File: src/rtl/sb_config_loader.sv
// Scan-chain configuration loader for a switch-box / fabric config chain.
// Host words arrive on a valid/ready stream and are shifted onto the chain
// LSB-first. scan_en stays high for exactly CHAIN_LENGTH cycles per load.
// Bits coming back out of the chain are packed into readback words, so the
// configuration that was in the chain before this load can be inspected.
module sb_config_loader #(
    parameter int WORD_WIDTH   = 8,
    parameter int CHAIN_LENGTH = 12,
    parameter int CNT_WIDTH    = 16
) (
    input  logic                  clk,
    input  logic                  rst_n,
    input  logic                  start,
    input  logic                  in_valid,
    output logic                  in_ready,
    input  logic [WORD_WIDTH-1:0] in_data,
    output logic                  scan_data,
    output logic                  scan_en,
    input  logic                  scan_return,
    output logic                  rb_valid,
    output logic [WORD_WIDTH-1:0] rb_data,
    output logic                  busy,
    output logic                  done
);

    localparam int RB_CNT_W = (WORD_WIDTH > 1) ? $clog2(WORD_WIDTH) : 1;

    localparam logic [CNT_WIDTH-1:0] WORD_BITS_MAX = CNT_WIDTH'(WORD_WIDTH);
    localparam logic [CNT_WIDTH-1:0] CHAIN_BITS    = CNT_WIDTH'(CHAIN_LENGTH);
    localparam logic [CNT_WIDTH-1:0] CNT_ONE       = CNT_WIDTH'(1);
    localparam logic [RB_CNT_W-1:0]  RB_LAST       = RB_CNT_W'(WORD_WIDTH - 1);
    localparam logic [RB_CNT_W-1:0]  RB_ONE        = RB_CNT_W'(1);

    typedef enum logic [1:0] {
        ST_IDLE      = 2'd0,
        ST_WAIT_WORD = 2'd1,
        ST_SHIFT     = 2'd2,
        ST_DONE      = 2'd3
    } state_t;

    state_t                  state_q,     state_d;
    logic [WORD_WIDTH-1:0]   shift_buf_q, shift_buf_d;
    logic [CNT_WIDTH-1:0]    remaining_q, remaining_d;
    logic [CNT_WIDTH-1:0]    word_bits_q, word_bits_d;
    logic [WORD_WIDTH-1:0]   rb_shift_q,  rb_shift_d;
    logic [RB_CNT_W-1:0]     rb_cnt_q,    rb_cnt_d;
    logic [WORD_WIDTH-1:0]   rb_data_q,   rb_data_d;
    logic                    rb_valid_q,  rb_valid_d;

    // Readback word including this cycle's returning bit at slot rb_cnt_q.
    logic [WORD_WIDTH-1:0]   rb_word;

    // Readback slot insert: each position either takes scan_return or keeps its old value.
    for (genvar gi = 0; gi < WORD_WIDTH; gi++) begin : g_rb_word
        assign rb_word[gi] = (rb_cnt_q == RB_CNT_W'(gi)) ? scan_return : rb_shift_q[gi];
    end

    // Outputs are either state decodes or registers, never input-dependent.
    assign in_ready  = (state_q == ST_WAIT_WORD);
    assign scan_en   = (state_q == ST_SHIFT);
    assign scan_data = (state_q == ST_SHIFT) & shift_buf_q[0];
    assign busy      = (state_q != ST_IDLE);
    assign done      = (state_q == ST_DONE);
    assign rb_valid  = rb_valid_q;
    assign rb_data   = rb_data_q;

    // State and datapath registers with synchronous active-low reset.
    always_ff @(posedge clk) begin
        if (!rst_n) begin
            state_q     <= ST_IDLE;
            shift_buf_q <= '0;
            remaining_q <= '0;
            word_bits_q <= '0;
            rb_shift_q  <= '0;
            rb_cnt_q    <= '0;
            rb_data_q   <= '0;
            rb_valid_q  <= 1'b0;
        end else begin
            state_q     <= state_d;
            shift_buf_q <= shift_buf_d;
            remaining_q <= remaining_d;
            word_bits_q <= word_bits_d;
            rb_shift_q  <= rb_shift_d;
            rb_cnt_q    <= rb_cnt_d;
            rb_data_q   <= rb_data_d;
            rb_valid_q  <= rb_valid_d;
        end
    end

    // Next-state logic: word fetch, serialisation, bit counting and readback packing.
    always_comb begin
        state_d     = state_q;
        shift_buf_d = shift_buf_q;
        remaining_d = remaining_q;
        word_bits_d = word_bits_q;
        rb_shift_d  = rb_shift_q;
        rb_cnt_d    = rb_cnt_q;
        rb_data_d   = rb_data_q;
        rb_valid_d  = 1'b0;

        case (state_q)
            ST_IDLE: begin
                if (start) begin
                    state_d     = ST_WAIT_WORD;
                    remaining_d = CHAIN_BITS;
                end
            end

            ST_WAIT_WORD: begin
                if (in_valid) begin
                    shift_buf_d = in_data;
                    // The last word may be partial; its excess upper bits never leave the buffer.
                    word_bits_d = (remaining_q >= WORD_BITS_MAX) ? WORD_BITS_MAX : remaining_q;
                    state_d     = ST_SHIFT;
                end
            end

            ST_SHIFT: begin
                shift_buf_d = shift_buf_q >> 1;
                remaining_d = remaining_q - CNT_ONE;
                word_bits_d = word_bits_q - CNT_ONE;
                if (word_bits_q == CNT_ONE) begin
                    state_d = (remaining_q == CNT_ONE) ? ST_DONE : ST_WAIT_WORD;
                end

                // A readback word closes when full or when the final chain bit arrives.
                if ((rb_cnt_q == RB_LAST) || (remaining_q == CNT_ONE)) begin
                    rb_data_d  = rb_word;
                    rb_valid_d = 1'b1;
                    rb_shift_d = '0;
                    rb_cnt_d   = '0;
                end else begin
                    rb_shift_d = rb_word;
                    rb_cnt_d   = rb_cnt_q + RB_ONE;
                end
            end

            ST_DONE: begin
                state_d = ST_IDLE;
            end

            default: begin
                state_d = ST_IDLE;
            end
        endcase
    end

endmodule
File: config.mk
export PLATFORM = ihp-sg13g2
export DESIGN_NAME = sb_config_loader
export DESIGN_NICKNAME = d
export VERILOG_FILES = /design/src/rtl/sb_config_loader.sv
export SDC_FILE = /design/constraint.sdc
export NUM_CORES = 1
export LEC_CHECK = 0
export BUFFER_PORTS_ARGS = -buffer_cell sg13g2_buf_2
export CORE_UTILIZATION = 64
export DETAILED_ROUTE_END_ITERATION = 8
export GPL_ROUTABILITY_DRIVEN = 0
export PLACE_DENSITY = 0.87
export SYNTH_ARGS = -nofsm -noshare
export SYNTH_HDL_FRONTEND = slang
export SYNTH_SLANG_ARGS = --single-unit
File: constraint.sdc
create_clock -name clk -period 1.93 [get_ports clk]
set_input_delay 0.2895 -clock clk [delete_from_list [all_inputs] [get_ports clk]]
set_output_delay 0.2895 -clock clk [all_outputs]
set_load 0.02 [all_outputs]
==> summary.md, run 1 <==
| Metric | Value |
|---|---|
| F_max | `630 MHz` |
| CTS sink cnt | `62` |
| Yosys cell types | `35` |
| Period utilization | `0.822` |
| Final setup viols | `0` |
| #FFs+latches synth | `62` |
| Critical path peak fanout | `8` |
| CTS root buf | `buf_4` |
| Wl on Metal2 | `5450 um` |
| Post-route antenna net violation count | `0` |
| Unrepaired setup endpoints after global routing | `false` |
| Hold Fails Final Rpt | `0` |
| Setup TNS | `0 ns` |
| Congestion Overflow GR | `0` |
| DR DRC count | `0` |
| Share of layout cells above drive strength 1 | `0.118` |
| CTS tree | `done` |
| Avg Inst Size Synth | `16.5 um2` |
| Fillcell total | `409` |
| Worst Skew | `0.00359 ns` |
| Cell Area, Synth | `5960 um2` |
| Initial DRC count | `265` |
| Pins over their fanout limit | `1` |
| Final WL | `10200 um` |
| P_leak | `165 nW` |
| Worst-skew pair later-pin latency | `0.33 ns` |
| Post-CTS Setup Inserts | `0` |
| Area grow syn2layout | `17.5%` |
| Via count | `2862` |
| R2r setup slk | `0.34 ns` |
| Width of the chip | `131 um` |
| Sequential area share after synthesis | `0.510` |
| Vias in the first global route | `2961` |
| Rel. slew slack | `0.806` |
| Max-cap check violation count | `0` |
| TritonCTS Buffers | `17` |
| Crit. End Element | `flop` |
| Pint | `2.49 mW` |
| Metal3 wire length | `4240 um` |
| Hold-fix buffers at CTS | `0` |
| Compound-gate portion of the synthesized area | `0.118` |
| Synth Flop Type | `dfrbpq_1` |
| Routed len/inst | `21.4 um` |
| Slew Viols, Final | `0` |
| Main combinational cell family by area after synthesis | `simple AND/OR/NAND/NOR gates` |
| Synth warn | `1` |
| Clk buf depth | `2` |
| Area contributors post-synth | `dfrbpq_1 51%, a21oi_1 4.7%, nor2_1 4.6%` |
| Max VDD drop | `4880 uV` |
| Area post-placement | `6590 um2` |
| Via density per instance | `6.03` |
| First-pass GRT wire length | `17200 um` |
| Starting density of the core | `0.657` |
| # Taps | `0` |
| Minimum clock period | `1.59 ns` |
| Largest net degree at the start of global routing | `17` |
| Power Density | `430 nW/um2` |
| Area leader, netlist | `dfrbpq_1` |
| Fin nets | `488` |
| Critical Path AT | `1.78 ns` |
| Power consumption | `3.01 mW` |
| Failing checks | `max-fanout violations` |
| CP required | `2.12 ns` |
| Total track usage | `0.0868` |
| RR Startpoint | `remaining_q[5]` |
| Outcome | `complete, but fails checks` |
| Ports | `27` |
| Dpl hpwl | `7620 um` |
| Sw frac | `0.171` |
| Area of the multi-input gates | `2590 um2` |
| PostCTS Resize Cnt | `0` |
| # diodes | `0` |
| Num rows | `25` |
| H-tree depth | `4` |
| Die Span Y | `131 um` |
| Gate power share | `0.073` |
| Hold_sp | `in_data[7]` |
| Core box area | `9070 um2` |
| WHS | `0.132 ns` |
| # port buffers | `26` |
| Post-synthesis mux area share | `0.0311` |
| Startpoint types | `flop` |
| Final Cell Area | `7000 um2` |
| Worst Setup SP | `remaining_q[5]` |
| Least-Margin Pin Slew | `0.488 ns` |
| Cells after synthesis | `360` |
| Net Switching | `0.516 mW` |
| Part of the power in registers | `0.603` |
| XOR/XNOR share of the synthesized area | `0` |
| Metal4 WL | `468 um` |
| Initial antenna violation count | `0` |
| Die area | `17300 um2` |
| Reg clk slew, reported paths | `0.03 ns` |
| CP Class | `flop to flop` |
| Post-layout util | `0.771` |
| Simple-gate share of the synthesized area | `0.286` |
| Clock network power share | `0.325` |
| Area fraction of the dominant cell type after synthesis | `0.510` |
| Register area | `3040 um2` |
| Worst Hold Class | `input pin to flop` |
| First-pass iteration count of the detailed router | `4` |
## cell type report
| cell class | count | share of cell area |
|---|---|---|
| clock buffers | 17 | 0.0560 |
| tie cells | 62 | 0.0643 |
| inverters | 11 | 0.00882 |
| clock inverters | 2 | 0.00156 |
| repair buffers | 56 | 0.0648 |
| flip-flops and latches | 62 | 0.434 |
| multi-input cells | 265 | 0.370 |
## power by group through the flow
stage	registers [mW]	clock network [mW]	logic (mW)
final	1.81	0.977	0.219
after global routing	1.82	1.05	0.246
after CTS	1.81	0.993	0.215
after detailed placement	1.83	0	0.211
after global placement	1.83	0	0.205
after floorplan	1.82	0	0.160
## path summary, 6_finish.rpt
| check | end | depth (start not counted) |
|---|---|---|
| setup / recovery | rb_data[7] | 6 |
| hold / removal | shift_buf_q[7] | 3 |
| setup reg to reg | rb_data[7] | 6 |
| hold reg to reg | rb_shift_q[7] | 2 |
## per-layer routing
metal | vias to the layer above | GRT usage | share of wire
Metal2 | 1274 | 0.232 | 0.54
Metal4 | 0 | 0 | 0.046
Metal1 | 1499 | - | -
Metal3 | 89 | 0.129 | 0.42
Metal5 | - | 0 | 0
## metrics by stage
| stage | worst slack (ns) | std cells |
|---|---|---|
| 5_1_grt | 0.138 | 475 |
| 3_3_place_gp | 0.421 | 456 |
| 6_report | 0.343 | 475 |
| 3_5_place_dp | 0.341 | 456 |
| 2_1_floorplan | 0.791 | 421 |
| 4_1_cts | 0.327 | 475 |
## worst max-delay path: stages, from the launching register on
cell and delay [ns]:
dfrbpq_1 0.21, nor4_2 0.23, nand4_1 0.27, o21ai_1 0.34, buf_1 0.22, nor2_1 0.07, nor3_1 0.11
## state kept, by name, indices dropped and copies added, names as in the netlist
register,cells
rb_cnt_q,3
rb_data,8
rb_shift_q,8
rb_valid,1
remaining_q,16
shift_buf_q,8
state_q,2
word_bits_q,16
## logic make-up (layout without fill, tap and decap cells)
group,after synthesis,in the layout
other cells,1,62
simple gates,183,183
mux,10,10
compound gates,72,72
buf+inv,32,86
flops,62,62
## synth_stat cells (3+ instances only)
| cell type | number |
|---|---|
| a21oi_1 | 31 |
| a221oi_1 | 3 |
| a22oi_1 | 17 |
| and2_1 | 10 |
| buf_1 | 12 |
| buf_2 | 3 |
| buf_8 | 3 |
| dfrbpq_1 | 62 |
| inv_1 | 10 |
| mux2_1 | 8 |
| nand2_1 | 32 |
| nand2b_1 | 10 |
| nand3_1 | 24 |
| nand3b_1 | 7 |
| nand4_1 | 17 |
| nor2_1 | 38 |
| nor2b_1 | 5 |
| nor3_1 | 14 |
| nor4_1 | 6 |
| nor4_2 | 4 |
| o21ai_1 | 20 |
| or2_1 | 4 |
## placed cells by master, fill, tap and decap left out, types with 5 or more instances in the layout
master,n
dfrbpq_1,62
buf_1,30
nand2_1,32
nor2b_1,5
nand3b_1,7
o21ai_1,20
nand3_1,24
nor3_1,14
nand4_1,17
nor4_1,6
mux2_1,8
buf_2,26
buf_8,16
inv_1,12
tiehi,62
nand2b_1,10
and2_1,10
nor2_1,38
a21oi_1,31
a22oi_1,17
Power figures use the tool's default switching activity.
==> run 2, diff against run 1 <==
Settings changed: CORE_UTILIZATION 64 to 59, PLACE_DENSITY 0.87 to 0.81.
Clock period 1.93 ns to 1.6 ns, I/O delays scaled along.
==> run 2 against run 1 <==
  * Largest power group unchanged
  * Highest routed layer unchanged
  * The flow still finishes with violations (max-fanout violations)
  * Combinational power is 17% higher
  * Cell area is 0.23% higher
  * Final cell count is 0.42% higher
  * Largest cell class unchanged
  * Count of clock-buffer cells in the layout stayed put
  * Total power is 20% higher
==> summary.md, run 2 (synthesis gave the netlist of run 1 again) <==
| Metric | Value |
|---|---|
| Outcome | `complete, but fails checks` |
| Failing checks | `max-fanout violations` |
| DR DRC count | `0 (unchanged)` |
| Setup TNS | `0 ns (unchanged)` |
| Crit. End Element | `output port` |
| Hold Fails Final Rpt | `0 (unchanged)` |
| Power Density | `516 nW/um2 (+20%)` |
| CTS tree | `done` |
| Cell total after placement | `457 (+0.22%)` |
| Power consumption | `3.62 mW (+20%)` |
| Max VDD drop | `3770 uV (-23%)` |
| Congestion Overflow GR | `0 (unchanged)` |
| Final Non-Filler Cells | `477 (+0.42%)` |
| Post-route antenna net violation count | `0 (unchanged)` |
| Starting density of the core | `0.607 (-0.0495)` |
| FF-to-FF path depth | `7 (+1)` |
| CTS sink cnt | `62 (unchanged)` |
| Initial antenna violation count | `0 (unchanged)` |
| RR Startpoint | `state_q[1]` |
| Max-cap check violation count | `0 (unchanged)` |
| H-tree depth | `4 (unchanged)` |
| CP required | `1.36 ns (-0.76 ns)` |
| Final WL | `9440 um (-7.0%)` |
| P_leak | `207 nW (+26%)` |
| Startpoint types | `flop` |
| Largest net degree at the start of global routing | `17 (unchanged)` |
| Minimum clock period | `1.46 ns` |
| WHS | `0.0814 ns (-0.0505 ns)` |
| Worst Hold Path Cells | `3 (unchanged)` |
| F_max | `686 MHz` |
| Worst r2r dst | `word_bits_q[10]` |
| Sw frac | `0.169 (-0.00255)` |
| Fin nets | `490 (+0.41%)` |
| Busiest grt layer | `Metal2` |
| Share of layout cells above drive strength 1 | `0.119 (+0.00160)` |
| Slew Viols, Final | `0 (unchanged)` |
| Area grow syn2layout | `17.7%` |
| Rel. slew slack | `0.812 (+0.00625)` |
| Ports | `27 (unchanged)` |
| Critical Path AT | `1.22 ns (-0.56 ns)` |
| Clk buf depth | `2 (unchanged)` |
| Die area | `18400 um2 (+6.2%)` |
| # port buffers | `26 (unchanged)` |
| Metal4 usage | `0.00103 (+0.00103)` |
| Num rows | `26 (+4.0%)` |
| Hold-fix buffers at CTS | `0 (unchanged)` |
| Critical path peak fanout | `8 (unchanged)` |
| Hold EP | `shift_buf_q[7]` |
| Final Cell Area | `7010 um2 (+0.23%)` |
| Final setup viols | `0 (unchanged)` |
| # Taps | `0 (unchanged)` |
| R2r setup slk | `0.17 ns (-0.17 ns)` |
| Metal3 Track Usage GR | `0.122 (-0.00638)` |
| First-pass iteration count of the detailed router | `4 (unchanged)` |
| Pins over their fanout limit | `1 (unchanged)` |
| Gate power share | `0.071 (-0.002)` |
| Part of the power in registers | `0.604 (about the same)` |
| TritonCTS Buffers | `17 (unchanged)` |
| Width of the chip | `135 um (+3.0%)` |
| Hold_sp | `in_data[7]` |
| Net Switching | `0.611 mW (+18%)` |
| Vias in the first global route | `2855 (-3.6%)` |
| CTS root buf | `buf_4` |
| # diodes | `0 (unchanged)` |
| Via density per instance | `5.94 (-1.5%)` |
| Dpl hpwl | `7140 um (-6.4%)` |
| Clock network power share | `0.325 (about the same)` |
| Reg clk slew, reported paths | `0.03 ns (about the same)` |
| Worst Skew | `0.00361 ns (+0.0000269 ns)` |
| Via count | `2831 (-1.1%)` |
| Least-Margin Pin Slew | `0.472 ns (-0.0157 ns)` |
| Top flop regs | `remaining_q (16), word_bits_q (16)` |
| Core box area | `9810 um2 (+8.2%)` |
| First-pass GRT wire length | `16000 um (-7.0%)` |
| Initial DRC count | `186 (-30%)` |
| Grt Metal2 use | `0.193 (-0.0387)` |
| Total track usage | `0.0771 (-0.00968)` |
| Die Span Y | `135 um (+3.0%)` |
| Period utilization | `0.911` |
| Most frequent cells in the layout | `62 x dfrbpq_1, 62 x tiehi, 38 x nor2_1, 32 x nand2_1` |
| Worst-skew pair later-pin latency | `0.33 ns (about the same)` |
| Pint | `3.01 mW (+21%)` |
| CP Class | `flop to output port` |
| Unrepaired setup endpoints after global routing | `false` |
| Worst Hold Class | `input pin to flop` |
| Area post-placement | `6600 um2 (+0.11%)` |
| Routed len/inst | `19.8 um (-7.4%)` |
==> run 2: cell count changes in the layout (fill, tap and decap cells not counted) <==
cell / change
buf_1: +1
buf_2: +1
==> run 2: area by class of cell <==
class	instances	area [um2]
multi-input combinational	265	2590
clock buffer	17	392
clock inverter	2	10.9
sequential	62	3040
tie	62	450
inverter	11	61.7
fill	479	2800
timing repair buffer	58	470
==> run 2: through the flow <==
stage                      util  setup WS, ns
after floorplan               -         0.461
after global placement    0.673         0.280
final                     0.715         0.142
after global routing      0.715        0.0312
after CTS                 0.714        0.0811
after detailed placement  0.673         0.206
==> run 2: repair_timing <==
action | in CTS | in global routing
setup buffers | 1 | 0
resized for setup | 0 | 1
setup endpoints to repair | 1 | 1
==> run 2: routing by layer <==
layer	wire, um	up-vias
Metal5	0	-
Metal4	301	0
Metal3	4220	58
Metal2	4920	1269
Metal1	-	1504
==> run 2: how the worst max path moves through the flow <==
stage / startpoint / endpoint / slack, ns / depth (start not counted)
2_1_floorplan: remaining_q[5] / rb_data[4] / 0.46 / 7
3_3_place_gp: remaining_q[5] / rb_data[3] / 0.28 / 6
3_5_place_dp: remaining_q[5] / rb_data[5] / 0.21 / 6
4_1_cts: state_q[1] / scan_en / 0.08 / 5
5_1_grt: state_q[1] / scan_en / 0.03 / 5
6_report: state_q[1] / scan_en / 0.14 / 5
==> run 2: worst max-delay path, cell delays in order, from the launching register on <==
cell and delay, ns:
dfrbpq_1 0.24, nand2b_1 0.12, inv_2 0.08, buf_1 0.16, buf_2 0.16, buf_2 0.12
==> run 2: power groups by stage <==
stage | sequential, mW | combinational, mW | clock, mW
after floorplan | 2.20 | 0.193 | 0
after global placement | 2.21 | 0.246 | 0
after detailed placement | 2.21 | 0.251 | 0
after CTS | 2.19 | 0.252 | 1.21
after global routing | 2.19 | 0.290 | 1.27
final | 2.19 | 0.257 | 1.18
==> run 3, diff against run 2 <==
Clock period 1.6 ns to 1.5 ns, I/O delays scaled along.
==> run 3 against run 2 <==
  * The flow still finishes with violations (max-fanout violations)
  * Setup slack got worse by 0.0047 ns
  * Cell area is 0.70% higher
  * Combinational power increased by 11%
  * Non-clock buffer count grew 5
  * First-iteration DRC count is 13% lower
  * Clock skew decreased by 0.00057 ns
==> summary.md, run 3 (synthesis gave the netlist of run 1 again) <==
| Metric | Value |
|---|---|
| Outcome | `complete, but fails checks` |
| Failing checks | `max-fanout violations` |
| TritonCTS Buffers | `17 (unchanged)` |
| Period utilization | `0.909` |
| F_max | `734 MHz` |
| R2r setup slk | `0.14 ns (-0.03 ns)` |
| First-pass iteration count of the detailed router | `4 (unchanged)` |
| Post-route antenna net violation count | `0 (unchanged)` |
| Unrepaired setup endpoints after global routing | `false` |
| Metal3 wire length | `4260 um (+0.88%)` |
| Worst Skew | `0.00305 ns (-0.000567 ns)` |
| Starting density of the core | `0.607 (unchanged)` |
| Least-Margin Pin Slew | `0.360 ns (-0.111 ns)` |
| Routed len/inst | `20.7 um (+4.8%)` |
| P_leak | `204 nW (-1.7%)` |
| Initial antenna violation count | `0 (unchanged)` |
| Final setup viols | `0 (unchanged)` |
| Startpoint types | `flop` |
| Initial DRC count | `161 (-13%)` |
| Fillcell total | `485 (+1.3%)` |
| # Taps | `0 (unchanged)` |
| First-pass GRT wire length | `16700 um (+4.9%)` |
| Hold_sp | `in_data[7]` |
| Critical-path cell list | `nand2b_1, buf_1, buf_1, or2_2, o21ai_1, buf_2, buf_1, o21ai_1` |
| WHS | `0.0853 ns (+0.00391 ns)` |
| Worst r2r dst | `rb_data[2]` |
| Die Span Y | `135 um (unchanged)` |
| Width of the chip | `135 um (unchanged)` |
| Hold EP | `shift_buf_q[7]` |
| Fin nets | `495 (+1.0%)` |
| CP required | `1.71 ns (+0.35 ns)` |
| Slew Viols, Final | `0 (unchanged)` |
| Die area | `18400 um2 (unchanged)` |
| Via count | `2843 (+0.42%)` |
| Max-cap check violation count | `0 (unchanged)` |
| Metal4 WL | `242 um (-20%)` |
| Uppermost routed layer | `Metal4` |
| Num rows | `26 (unchanged)` |
| Hold-fix buffers at CTS | `0 (unchanged)` |
| Max VDD drop | `6910 uV (+83%)` |
| RR Startpoint | `state_q[1]` |
| Area grow syn2layout | `18.6%` |
| Core box area | `9810 um2 (unchanged)` |
| Reg clk slew, reported paths | `0.03 ns (about the same)` |
| H-tree depth | `4 (unchanged)` |
| Most used cell, CP | `buf_1` |
| Hold Fails Final Rpt | `0 (unchanged)` |
| Ports | `27 (unchanged)` |
| Total track usage | `0.0813 (+0.00415)` |
| Vias in the first global route | `2857 (+0.070%)` |
| Critical path peak fanout | `8 (unchanged)` |
| Wl on Metal2 | `5500 um (+12%)` |
| Pins over their fanout limit | `1 (unchanged)` |
| Clk buf depth | `2 (unchanged)` |
| Via density per instance | `5.90 (-0.62%)` |
| CTS sink cnt | `62 (unchanged)` |
| Crit-path slowest cell | `dfrbpq_1` |
| Rel. slew slack | `0.856 (+0.0444)` |
| # port buffers | `26 (unchanged)` |
| Top flop regs | `remaining_q (16), word_bits_q (16)` |
| Crit path largest cell delay | `0.21 ns (-0.03 ns)` |
| Worst Hold Path Cells | `3 (unchanged)` |
| FF-to-FF path depth | `8 (+1)` |
| CP Class | `flop to flop` |
| Congestion Overflow GR | `0 (unchanged)` |
| Cell total after placement | `459 (+0.44%)` |
| Worst-skew pair later-pin latency | `0.33 ns (about the same)` |
| Most frequent cells in the layout | `62 x dfrbpq_1, 62 x tiehi, 38 x nor2_1, 34 x buf_2, 32 x nand2_1` |
| Power consumption | `3.88 mW (+7.3%)` |
| Worst Hold Class | `input pin to flop` |
| # diodes | `0 (unchanged)` |
| Minimum clock period | `1.36 ns` |
| Crit. End Element | `flop` |
| Final WL | `10000 um (+5.9%)` |
| Setup TNS | `0 ns (unchanged)` |
| CTS root buf | `buf_4` |
| Largest net degree at the start of global routing | `17 (unchanged)` |
| Final Non-Filler Cells | `482 (+1.0%)` |
| Power Density | `550 nW/um2 (+6.6%)` |
| Share of layout cells above drive strength 1 | `0.133 (+0.0133)` |
| Dpl hpwl | `7490 um (+4.9%)` |
| CTS tree | `done` |
| Critical Path AT | `1.57 ns (+0.35 ns)` |
| Area of the multi-input gates | `2590 um2 (unchanged)` |
| Register area | `3040 um2 (unchanged)` |
| DR DRC count | `0 (unchanged)` |
run 3: changes by cell type in the layout (fill, tap and decap cells not counted), sizes merged:
cell	previous run	this run
buf	75	80
run 3: how the worst max path moves through the flow:
stage,cells past startpoint,end,startpoint,slack (ns)
after global placement,6,rb_data[3],remaining_q[5],0.20
after floorplan,7,rb_data[4],remaining_q[5],0.36
after CTS,5,scan_en,state_q[1],0.04
after detailed placement,6,rb_data[3],remaining_q[5],0.15
final,8,rb_data[2],state_q[1],0.14
after global routing,8,rb_data[6],state_q[1],0.04
run 3: final cells by class:
| class | count | share of cell area |
|---|---|---|
| Clock buffer | 17 | 0.0555 |
| Clock inverter | 2 | 0.00154 |
| Inverter | 11 | 0.00874 |
| Multi-Input combinational cell | 265 | 0.367 |
| Sequential cell | 62 | 0.430 |
| Tie cell | 62 | 0.0637 |
| Timing Repair Buffer | 63 | 0.0735 |
run 3: power breakdown:
part | switching, mW | internal, mW
sequential | 0.0297 | 2.30
combinational | 0.179 | 0.107
clock | 0.461 | 0.806
run 3: stage by stage:
| step | setup WS (ns) | utilization | cell area (um2) |
|---|---|---|---|
| CTS | 0.0359 | 0.716 | 7030 |
| detailed placement | 0.149 | 0.674 | 6620 |
| global route | 0.0356 | 0.720 | 7060 |
| floorplan | 0.361 | - | 6400 |
| global placement | 0.200 | 0.674 | 6620 |
| finish | 0.137 | 0.720 | 7060 |
run 3: worst max-delay path: cells and delay by family, from the launching register on:
kind            cells  cell delay (ns)
compound gates      2             0.15
simple gates        2             0.28
flops               1             0.21
buf+inv             4             0.60
run 3: per-layer routing:
| layer | up-vias | global-route usage |
|---|---|---|
| Metal4 | 0 | 0 |
| Metal3 | 63 | 0.119 |
| Metal1 | 1516 | - |
| Metal5 | - | 0 |
| Metal2 | 1264 | 0.217 |
run 3: repair_timing:
action | in CTS | in global routing
setup buffers | 1 | 3
pin swaps | 0 | 1
resized for setup | 0 | 5
setup endpoints to repair | 1 | 10
